## config.mk

```make
export PLATFORM = ihp-sg13g2
export DESIGN_NAME = mul_share_ctrl
export DESIGN_NICKNAME = d
export VERILOG_FILES = /design/src/rtl/mul_share_ctrl.sv
export SDC_FILE = /design/constraint.sdc
export NUM_CORES = 1
export LEC_CHECK = 0
export BUFFER_PORTS_ARGS = -buffer_cell sg13g2_buf_2
export CAP_MARGIN = 20
export CORE_ASPECT_RATIO = 0.8
export CORE_UTILIZATION = 44
export CTS_CLUSTER_DIAMETER = 30
export DETAILED_ROUTE_END_ITERATION = 10
export PLACE_DENSITY = 0.95
export SYNTH_ARGS = -nofsm -noshare
export SYNTH_HDL_FRONTEND = slang
export SYNTH_SLANG_ARGS = --single-unit
```

## constraint.sdc

```tcl
create_clock -name clk -period 2.8 [get_ports clk]
set_clock_uncertainty 0.05 [all_clocks]
set_input_delay 0.14 -clock clk [delete_from_list [all_inputs] [get_ports clk]]
set_output_delay 0.14 -clock clk [all_outputs]
set_load 0.005 [all_outputs]
```

## src/rtl/mul_share_ctrl.sv

```systemverilog
// Round-robin sequencer for a shared repeated-addition multiplier: grants one requester,
// steers its operands, drives the datapath strobes. Done pulses B+4 cycles after acceptance.
module mul_share_ctrl #(
  parameter int W = 8,
  parameter int N = 4   // 2..8 requesters
) (
  input  logic           clk,
  input  logic           rst_n,
  input  logic [N-1:0]   req,
  input  logic [N*W-1:0] req_a,
  input  logic [N*W-1:0] req_b,
  output logic [N-1:0]   gnt,
  output logic [N-1:0]   done,
  output logic [2*W-1:0] result,
  output logic           busy,
  output logic [W-1:0]   op_a,
  output logic [W-1:0]   op_b,
  output logic           ld_a,
  output logic           ld_b,
  output logic           clr_p,
  output logic           ld_p,
  output logic           dec_b,
  input  logic           eqz,
  input  logic [2*W-1:0] prod
);
  localparam int PW = (N > 1) ? $clog2(N) : 1;
  localparam logic [PW:0] NUM = (PW+1)'(N);

  typedef enum logic [2:0] {IDLE, LD_A, LD_B, ADD, DONE} state_t;

  state_t        state, state_nxt;
  logic [PW-1:0] ptr, win;
  logic [PW:0]   idx;
  logic          found;

  // Search starts just above the last winner and wraps, so the last winner has lowest priority.
  always_comb begin
    found = 1'b0;
    win   = '0;
    idx   = '0;
    for (int k = 1; k <= N; k++) begin
      idx = {1'b0, ptr} + (PW+1)'(k);
      if (idx >= NUM) idx = idx - NUM;
      if (!found && req[idx[PW-1:0]]) begin
        found = 1'b1;
        win   = idx[PW-1:0];
      end
    end
  end

  always_comb begin
    state_nxt = state;
    ld_a      = 1'b0;
    ld_b      = 1'b0;
    clr_p     = 1'b0;
    ld_p      = 1'b0;
    dec_b     = 1'b0;
    case (state)
      IDLE: if (found) state_nxt = LD_A;
      LD_A: begin
        ld_a      = 1'b1;
        state_nxt = LD_B;
      end
      LD_B: begin
        ld_b      = 1'b1;
        clr_p     = 1'b1;
        state_nxt = ADD;
      end
      ADD: begin
        ld_p  = !eqz;
        dec_b = !eqz;
        if (eqz) state_nxt = DONE;
      end
      DONE:    state_nxt = IDLE;
      default: state_nxt = IDLE;
    endcase
  end

  always_ff @(posedge clk or negedge rst_n) begin
    if (!rst_n) begin
      state  <= IDLE;
      gnt    <= '0;
      ptr    <= PW'(N - 1);
      result <= '0;
    end else begin
      state <= state_nxt;
      if (state == IDLE && found) begin
        gnt <= {{(N-1){1'b0}}, 1'b1} << win;
        ptr <= win;
      end else if (state == DONE) begin
        gnt <= '0;
      end
      if (state == ADD && eqz) result <= prod;
    end
  end

  assign busy = (state != IDLE);
  assign done = (state == DONE) ? gnt : '0;

  // gnt is one-hot or zero, so OR-ing the gated slices is a plain mux.
  always_comb begin
    op_a = '0;
    op_b = '0;
    for (int i = 0; i < N; i++) begin
      if (gnt[i]) begin
        op_a = op_a | req_a[i*W +: W];
        op_b = op_b | req_b[i*W +: W];
      end
    end
  end
endmodule

```

# ---- Yosys cells after proc, flatten, opt, wreduce, memory -nomap -nowiden
# Cells that the tools add are included.
dict set report op_classes {
  addsub 8
  order_cmp 8
  eq_ne 6
  shifts 1
  muxes 37
  bitwise 6
  n_reduce_logical 13
}
# op count
set ops {}
lappend ops {{8-bit two-way mux} 8}
lappend ops {{8-bit bitwise OR} 6}
lappend ops {{2-bit two-way mux} 8}
lappend ops {{3-bit greater-or-equal comparator, second input constant} 4}
lappend ops {{2-bit by 3-bit < comparator with 1-bit output, second input constant} 4}
lappend ops {{4-bit two-way mux} 3}
lappend ops {{3-bit one-hot mux with 4 select lines} 1}
lappend ops {{1-bit two-way mux} 11}
lappend ops {{1-bit binary-select mux with 2-bit select} 4}
lappend ops {{2-bit by 1-bit subtractor with 2-bit output, second input constant} 4}
lappend ops {{2-bit by 2-bit adder with 3-bit output, second input constant} 2}
lappend ops {{3-bit by 2-bit == test with 1-bit output, second input constant} 2}
lappend ops {{3-bit two-way mux} 2}
lappend ops {{1-bit logical AND} 5}
lappend ops {{1-bit logical NOT} 4}
lappend ops {{2-bit != test, second input constant} 2}
lappend ops {{1-bit by 2-bit << shifter with 4-bit output, first input constant} 1}
lappend ops {{2-bit by 1-bit adder with 3-bit output, second input constant} 1}
lappend ops {{2-bit by 3-bit adder with 3-bit output, second input constant} 1}
lappend ops {{3-bit by 1-bit == test with 1-bit output, second input constant} 1}
lappend ops {{3-bit == test, second input constant} 1}
lappend ops {{3-bit logical NOT} 1}
lappend ops {{3-bit nonzero test} 1}
lappend ops {{2-bit AND reduction} 1}
lappend ops {{2-bit nonzero test} 1}
dict set report totals {
  regBits 25
  in_bits 87
  out_inout_bits 46
  word_cells 83
}

# ---- Longest topological paths before layout
# Gate-level depths: netlist (run 1).
dict set report depth {
  word_depth 17
  ltp_mapped 4
  ltp_nobuf 4
}

# ---- Worst setup path after synthesis (run 1)
# Ideal clock, no wire load.
dict set report synth_timing {
  path_type {reg2reg}
  start {reg state[2]}
  end {reg result[10]}
  setup_ns 0.122
  t_arrival_ns 0.901
  t_required_ns 2.628
  path_slack_ns 1.727
  path_stages_with_launch 5
  path_buffers 1
  period_less_slack_ns 1.073
  cell_sequence {dfrbpq_1 -> nand2b_2 -> nor3_2 -> buf_8 -> mux2_1}
}
dict set report synth_between {
  elab_chain_cells 2
}
# element line_no
set synth_lines {}
lappend synth_lines {{start, declared} 31} ;# state_t state, state_nxt;
lappend synth_lines {{start signal, assigned} 86} ;# state <= state_nxt;
lappend synth_lines {{3-bit by 2-bit == test with 1-bit output} 93} ;# if (state == ADD && eqz) result <= prod;
lappend synth_lines {{1-bit logical AND} 93}
lappend synth_lines {{end signal, assigned} 93}
lappend synth_lines {{end, declared} 14} ;# output logic [2*W-1:0] result,
# Every way passes these cells.
# A chain may end at the register's enable or synchronous reset.

# ---- Final worst setup path (run 1)
dict set report layout_timing {
  start {reg gnt[1]}
  end {out op_a[2]}
}
dict set report layout_between {
  elab_chain_cells 5
}
# element line_no
set layout_lines {}
lappend layout_lines {{start, declared} 12} ;# output logic [N-1:0] gnt,
lappend layout_lines {{start signal, assigned} 88} ;# gnt <= {{(N-1){1'b0}}, 1'b1} << win;
lappend layout_lines {{8-bit two-way mux (*)} 105} ;# if (gnt[i]) begin
lappend layout_lines {{8-bit bitwise OR} 106} ;# op_a = op_a | req_a[i*W +: W];
lappend layout_lines {{8-bit two-way mux (*)} 105}
lappend layout_lines {{8-bit bitwise OR} 106}
lappend layout_lines {{8-bit two-way mux (*)} 105}
lappend layout_lines {{end, declared} 16} ;# output logic [W-1:0] op_a,
# Every way passes the cells marked *; elsewhere a longest branch is shown, timed or not.

==> results.yml, run 1 <==
outcome:
  status: "completed"
die:
  core_um2: 5490
  num_io_pins: 133
  chipWidth_um: 121
  rows: 17
  start_util: 0.475
  die_y_um: 104
  die_area_um2: 12600
  tap_cells: 0
yosys:
  ys_warn_count: 1
  ys_types: 24
  ys_ff_latch: 25
  synth_ff_type: "dfrbpq_1"
  netlist_area_um2: 2610
  syn-num-nets: 242
  syn_inst: 155
  synth.avg_cell_area_um2: 16.8
  synth-seq-area-share: 0.470
power_and_ir_drop:
  intPower_mw: 1.16
  p_clk_frac: 0.088
  switching_share: 0.285
  combPwrFrac: 0.417
  ir_drop_uv: 3660
  netSwitchingPower_mw: 0.461
  cellPowerDensity_nw_per_um2: 416
  p_leak_nw: 129
  pwr-share-seq: 0.495
final_layout:
  diodes: 0
  final_common_cell: "buf_2"
  final_nets: 383
  layout_common_cells: "buf_2 (132), a22oi_1 (34), dfrbpq_1 (25)"
  drive_gt1_frac: 0.492
  stdcell_area_um2: 3890
  utilization: 0.709
  syn_to_final_growth_pct: 49.3
route:
  vias: 1644
  antenna_left: 0
  wire_per_inst_um: 27.6
  drt_first_pass_iters: 4
  drt_wl_total_um: 8210
  drc: 0
  via_per_inst: 5.54
  first_iter_violations: 125
worst_setup_path:
  reg2reg_depth: 4
  slowest_stage: "dfrbpq_1"
  r2r_end: "result[13]"
  path_class: "register to output pin"
  crit_path_max_fanout: 8
  cpMostUsedCell: "buf_1"
  critPathRequiredTime_ns: 2.61
  setup.worst_path.start_class: "register"
  crit_chain: "buf_1, buf_1, a22oi_1, nand2_1, buf_2"
  arrival_ns: 1.07
  r2r-start: "state[2]"
  r2r_setup_slack_ns: 1.69
  crit_path_max_incr_delay_ns: 0.27
  end_kind: "output pin"
min_path:
  hp-start: "prod[9]"
  holdPathStages: 2
  worstHoldEndpoint: "result[9]"
  hold_path.class: "primary input to register"
cts:
  clk_pin_slew_ns: 0.05
  cts_hold_buf: 0
  root_buffer: "buf_4"
  h-tree-depth: 2
  cts_setup_buffers: 0
  cts_buffers: 5
  cts_tree: "built"
  post_cts_resize_count: 0
  clock-sinks: 25
  clock_path_buffers: 2
  worstSkewPairLatency_ns: 0.19
global_routing:
  grt_overflow_total: 0
  grt_usage: 0.0849
  grt_max_degree: 9
  antenna_found_initial: 0
  grt_pass1_vias: 1591
  grt_pass1_wl_um: 11700
placement:
  gp_congestion: 0.559
  hpwl_um: 7220
  place_area_um2: 3800
  portBuffers: 132
sta:
  max_freq_mhz: 794
  post-route-period-util: 0.450
  rsz0062_at_grt: "false"
  fanout_violations: 0
  max-slew-margin-rel: 0.910
  worstMarginPinSlew_ns: 0.225
  setup_violations: 0
  layout_min_cycle_time_ns: 1.26
  finalSetupTns_ns: 0
  final_max_slew_viol_count: 0
  finalHoldViolations: 0
job:
  max_cap_viol_count: 0
-- cell usage after synthesis (3+ instances only) --
cell type	count	area share
and2_1	9	0.031
nor3_1	4	0.014
nor2_1	3	0.0084
mux2_1	10	0.070
mux2_2	7	0.054
nand2_1	23	0.064
dfrbpq_1	25	0.47
buf_1	10	0.028
o21ai_1	9	0.031
inv_1	5	0.010
a22oi_1	34	0.14
-- cells by family (layout without fill, tap and decap cells) --
group / Yosys count / in the layout / share of synthesized area
and+or+nand+nor: 51 / 51 / 0.172
AOI/OAI and AO/OA: 46 / 46 / 0.187
DFF: 25 / 25 / 0.470
muxes: 17 / 17 / 0.123
buffers and inverters: 16 / 158 / 0.0474
-- power groups by stage --
| stage | clock [mW] | combinational [mW] | sequential [mW] |
|---|---|---|---|
| detailed placement | 0 | 0.675 | 0.805 |
| floorplan | 0 | 0.358 | 0.777 |
| CTS | 0.147 | 0.675 | 0.803 |
| finish | 0.142 | 0.674 | 0.801 |
| global route | 0.162 | 0.732 | 0.821 |
| global placement | 0 | 0.653 | 0.802 |
-- critical path: cells and delay by family, from the launching register on --
family	cells	cell delay, ns
flip-flops	1	0.27
AO/OA/AOI/OAI	1	0.09
AND/OR/NAND/NOR	1	0.06
buffers and inverters	3	0.46
-- layer usage --
metal	vias to the layer above	routed length, µm	GRT usage
Metal1	865	-	-
Metal2	750	4260	0.207
Metal3	29	3830	0.139
Metal4	0	111	0
Metal5	-	0	0
-- metrics by stage --
step / hold slack (ns) / power, mW / setup WS (ns) / instances
2_1_floorplan: 0.187 / 1.14 / 1.73 / 155
3_3_place_gp: 0.258 / 1.45 / 1.76 / 289
3_5_place_dp: 0.261 / 1.48 / 1.69 / 289
4_1_cts: 0.0767 / 1.62 / 1.55 / 297
5_1_grt: 0.0715 / 1.71 / 1.47 / 297
6_report: 0.0865 / 1.62 / 1.54 / 297
-- worst max path at each step --
stage                        start    endpoint  slack [ns]  cells after the start
after floorplan           state[2]  result[10]        1.73                      4
after global placement    state[2]  result[12]        1.76                      4
after detailed placement  state[2]  result[15]        1.69                      4
after CTS                   gnt[1]     op_a[2]        1.55                      5
after global routing        gnt[1]     op_a[2]        1.47                      5
final                       gnt[1]     op_a[2]        1.54                      5
-- final cells by class --
cell class / instances / area [µm²]
Inverter: 5 / 27.2
Clock buffer: 5 / 72.6
Fill cell: 273 / 1600
Sequential cell: 25 / 1220
Timing Repair Buffer: 145 / 1290
Multi-Input combinational cell: 114 / 1260
Clock inverter: 3 / 16.3
-- flip-flops by register name, indices dropped and copies added (netlist names) --
signal,count
result,16
state,3
ptr,2
gnt,4
Power figures use the tool's default switching activity.
==> run 2: changes to the inputs <==
- ABC_AREA: default -> 1
- PLACE_DENSITY: 0.95 -> 0.91
- clock period: 2.8 -> 1.3 ns (I/O delays scaled with it)
==> run 2 against run 1 <==
Compared with the run above: via count rose by 17%; synthesized cell count rose by 48%; design area rose by 12%; wire length rose by 7.9%; hold slack got worse by 0.076 ns; die area rose by 13%; critical endpoint is now gnt[1]; clock power rose by 120%.
==> results.yml, run 2 <==
yosys:
  syn-num-nets: 316
  yosys-top-cells-area: "dfrbpq_1 (39%), nand2_1 (21%), mux2_1 (9.3%), nand4_1 (5.9%), nor2_1 (3.3%)"
  syn_inst: 229
  synth.avg_cell_area_um2: 13.6
  ys_warn_count: 1
  ys_ff_latch: 25
  synthMostInstantiatedCell: "nand2_1"
  synth_top_area_cell: "dfrbpq_1"
  netlist_area_um2: 3110
  ys_types: 24
  synth-seq-area-share: 0.393
  synth_common_cells: "nand2_1 (90), dfrbpq_1 (25), nand4_1 (17), mux2_1 (16), nor2_1 (14)"
  synth_ff_type: "dfrbpq_1"
  synth_top_area_share: 0.393
cts:
  clock_path_buffers: 2
  root_buffer: "buf_4"
  clk_pin_slew_ns: 0.05
  post_cts_resize_count: 0
  cts_tree: "built"
  cts_hold_buf: 0
  h-tree-depth: 2
  cts_buffers: 5
  cts_setup_buffers: 0
  worstSkewPairLatency_ns: 0.19
  clock-sinks: 25
global_routing:
  grt_overflow_total: 0
  grt_usage: 0.0812
  grt_pass1_wl_um: 13200
  grt_pass1_vias: 1988
  antenna_found_initial: 0
  grt_max_degree: 9
sta:
  worstMarginPinSlew_ns: 0.243
  max_freq_mhz: 868
  layout_min_cycle_time_ns: 1.15
  setup_violations: 0
  finalHoldViolations: 0
  rsz0062_at_grt: "false"
  final_max_slew_viol_count: 0
  holdWs_ns: 0.0106
  finalSetupTns_ns: 0
  fanout_violations: 0
  max-slew-margin-rel: 0.903
  post-route-period-util: 0.886
die:
  num_io_pins: 133
  tap_cells: 0
  die_area_um2: 14200
  die_y_um: 110
  core_um2: 6720
  chipWidth_um: 129
  rows: 19
  start_util: 0.463
route:
  first_iter_violations: 81
  metal3_wirelength_um: 4170
  drc: 0
  drt_first_pass_iters: 4
  wl_metal4_um: 27
  vias: 1918
  via_per_inst: 5.17
  drt_wl_total_um: 8850
  antenna_left: 0
  wire_per_inst_um: 23.9
  wl_metal2_um: 4660
final_layout:
  syn_to_final_growth_pct: 40.1
  fillers: 376
  reg_top3: "result (16), gnt (4), state (3)"
  final_common_cell: "buf_2"
  drive_gt1_frac: 0.434
  largest-register: "result"
  utilization: 0.649
  largest_reg_flops: 16
  layout_common_cells: "buf_2 (132), nand2_1 (90), dfrbpq_1 (24)"
  diodes: 0
  final_nets: 457
worst_setup_path:
  critPathRequiredTime_ns: 1.32
  end_kind: "register"
  setup.worst_path.start_class: "register"
  reg2reg_depth: 7
  worstSetupEndpoint: "gnt[1]"
  critPathLaunch: "ptr[0]"
  path_class: "register to register"
  arrival_ns: 1.18
  r2r-start: "ptr[0]"
  crit_path_max_fanout: 8
  r2r_setup_slack_ns: 0.15
  r2r_end: "gnt[1]"
placement:
  gp_congestion: 0.485
  portBuffers: 132
  hpwl_um: 7660
power_and_ir_drop:
  cellPowerDensity_nw_per_um2: 894
  p_leak_nw: 172
  ir_drop_uv: 11100
job:
  max_cap_viol_count: 0
min_path:
  hold_path.class: "primary input to register"
outcome:
  status: "completed"
## run 2: changes by cell type after synthesis, sizes merged, moves of 5 or more
cell,delta
a22oi,-34
and2,-9
inv,+11
nand2,+72
nand3,+5
nand4,+17
nor2,+20
nor2b,+8
o21ai,-8
## run 2: through the flow
| stage | area (µm²) | power, mW | cells | setup WS, ns |
|---|---|---|---|---|
| 2_1_floorplan | 3110 | 2.87 | 229 | 0.295 |
| 3_3_place_gp | 4270 | 3.53 | 363 | 0.141 |
| 3_5_place_dp | 4270 | 3.60 | 363 | 0.0760 |
| 4_1_cts | 4360 | 3.92 | 371 | 0.0575 |
| 5_1_grt | 4360 | 4.20 | 371 | 0.0161 |
| 6_report | 4360 | 3.90 | 371 | 0.148 |
## run 2: worst max-delay path, stage by stage, from the launching register on
cell and delay, ns:
dfrbpq_2 0.27, xnor2_1 0.15, nor2_1 0.09, o21ai_1 0.16
nand3_1 0.13, nor2_2 0.07, nand2_1 0.07, nand2_1 0.04
## run 2: power breakdown
| group | internal, mW | total, mW | switching, mW |
|---|---|---|---|
| Sequential | 1.55 | 1.74 | 0.194 |
| Clock | 0.149 | 0.311 | 0.162 |
| Combinational | 0.928 | 1.85 | 0.923 |
| Total | 2.62 | 3.90 | 1.28 |
## run 2: cell type report
class / count / area (µm²) / share of cell area
clock inverter: 3 / 16.3 / 0.00374
clock buffer: 5 / 72.6 / 0.0166
multi-input combinational: 175 / 1630 / 0.374
inverter: 16 / 109 / 0.0250
sequential: 25 / 1230 / 0.281
timing repair buffer: 147 / 1310 / 0.300
## run 2: kinds of logic (layout without fill, tap and decap cells)
group,after synthesis,in the layout,synth area share
simple gates,154,154,0.414
buf+inv,29,171,0.0828
flops,25,25,0.393
mux,16,16,0.0932
compound gates,4,4,0.0117
xor+xnor,1,1,0.00466
## run 2: worst min-delay path by stage
| stage | start | endpoint | slack, ns | cells past startpoint |
|---|---|---|---|---|
| 3_5_place_dp | prod[10] | result[10] | 0.21 | 2 |
| 6_report | prod[10] | result[10] | 0.01 | 2 |
| 3_3_place_gp | prod[10] | result[10] | 0.20 | 2 |
| 4_1_cts | prod[10] | result[10] | 0.005 | 2 |
| 5_1_grt | prod[14] | result[14] | 0.0004 | 2 |
| 2_1_floorplan | rst_n | gnt[0] | 0.11 | 0 |
## run 2: layer usage
layer	share of wire	global-route usage
Metal4	0.0031	0
Metal3	0.47	0.132
Metal5	0	0
Metal2	0.53	0.199
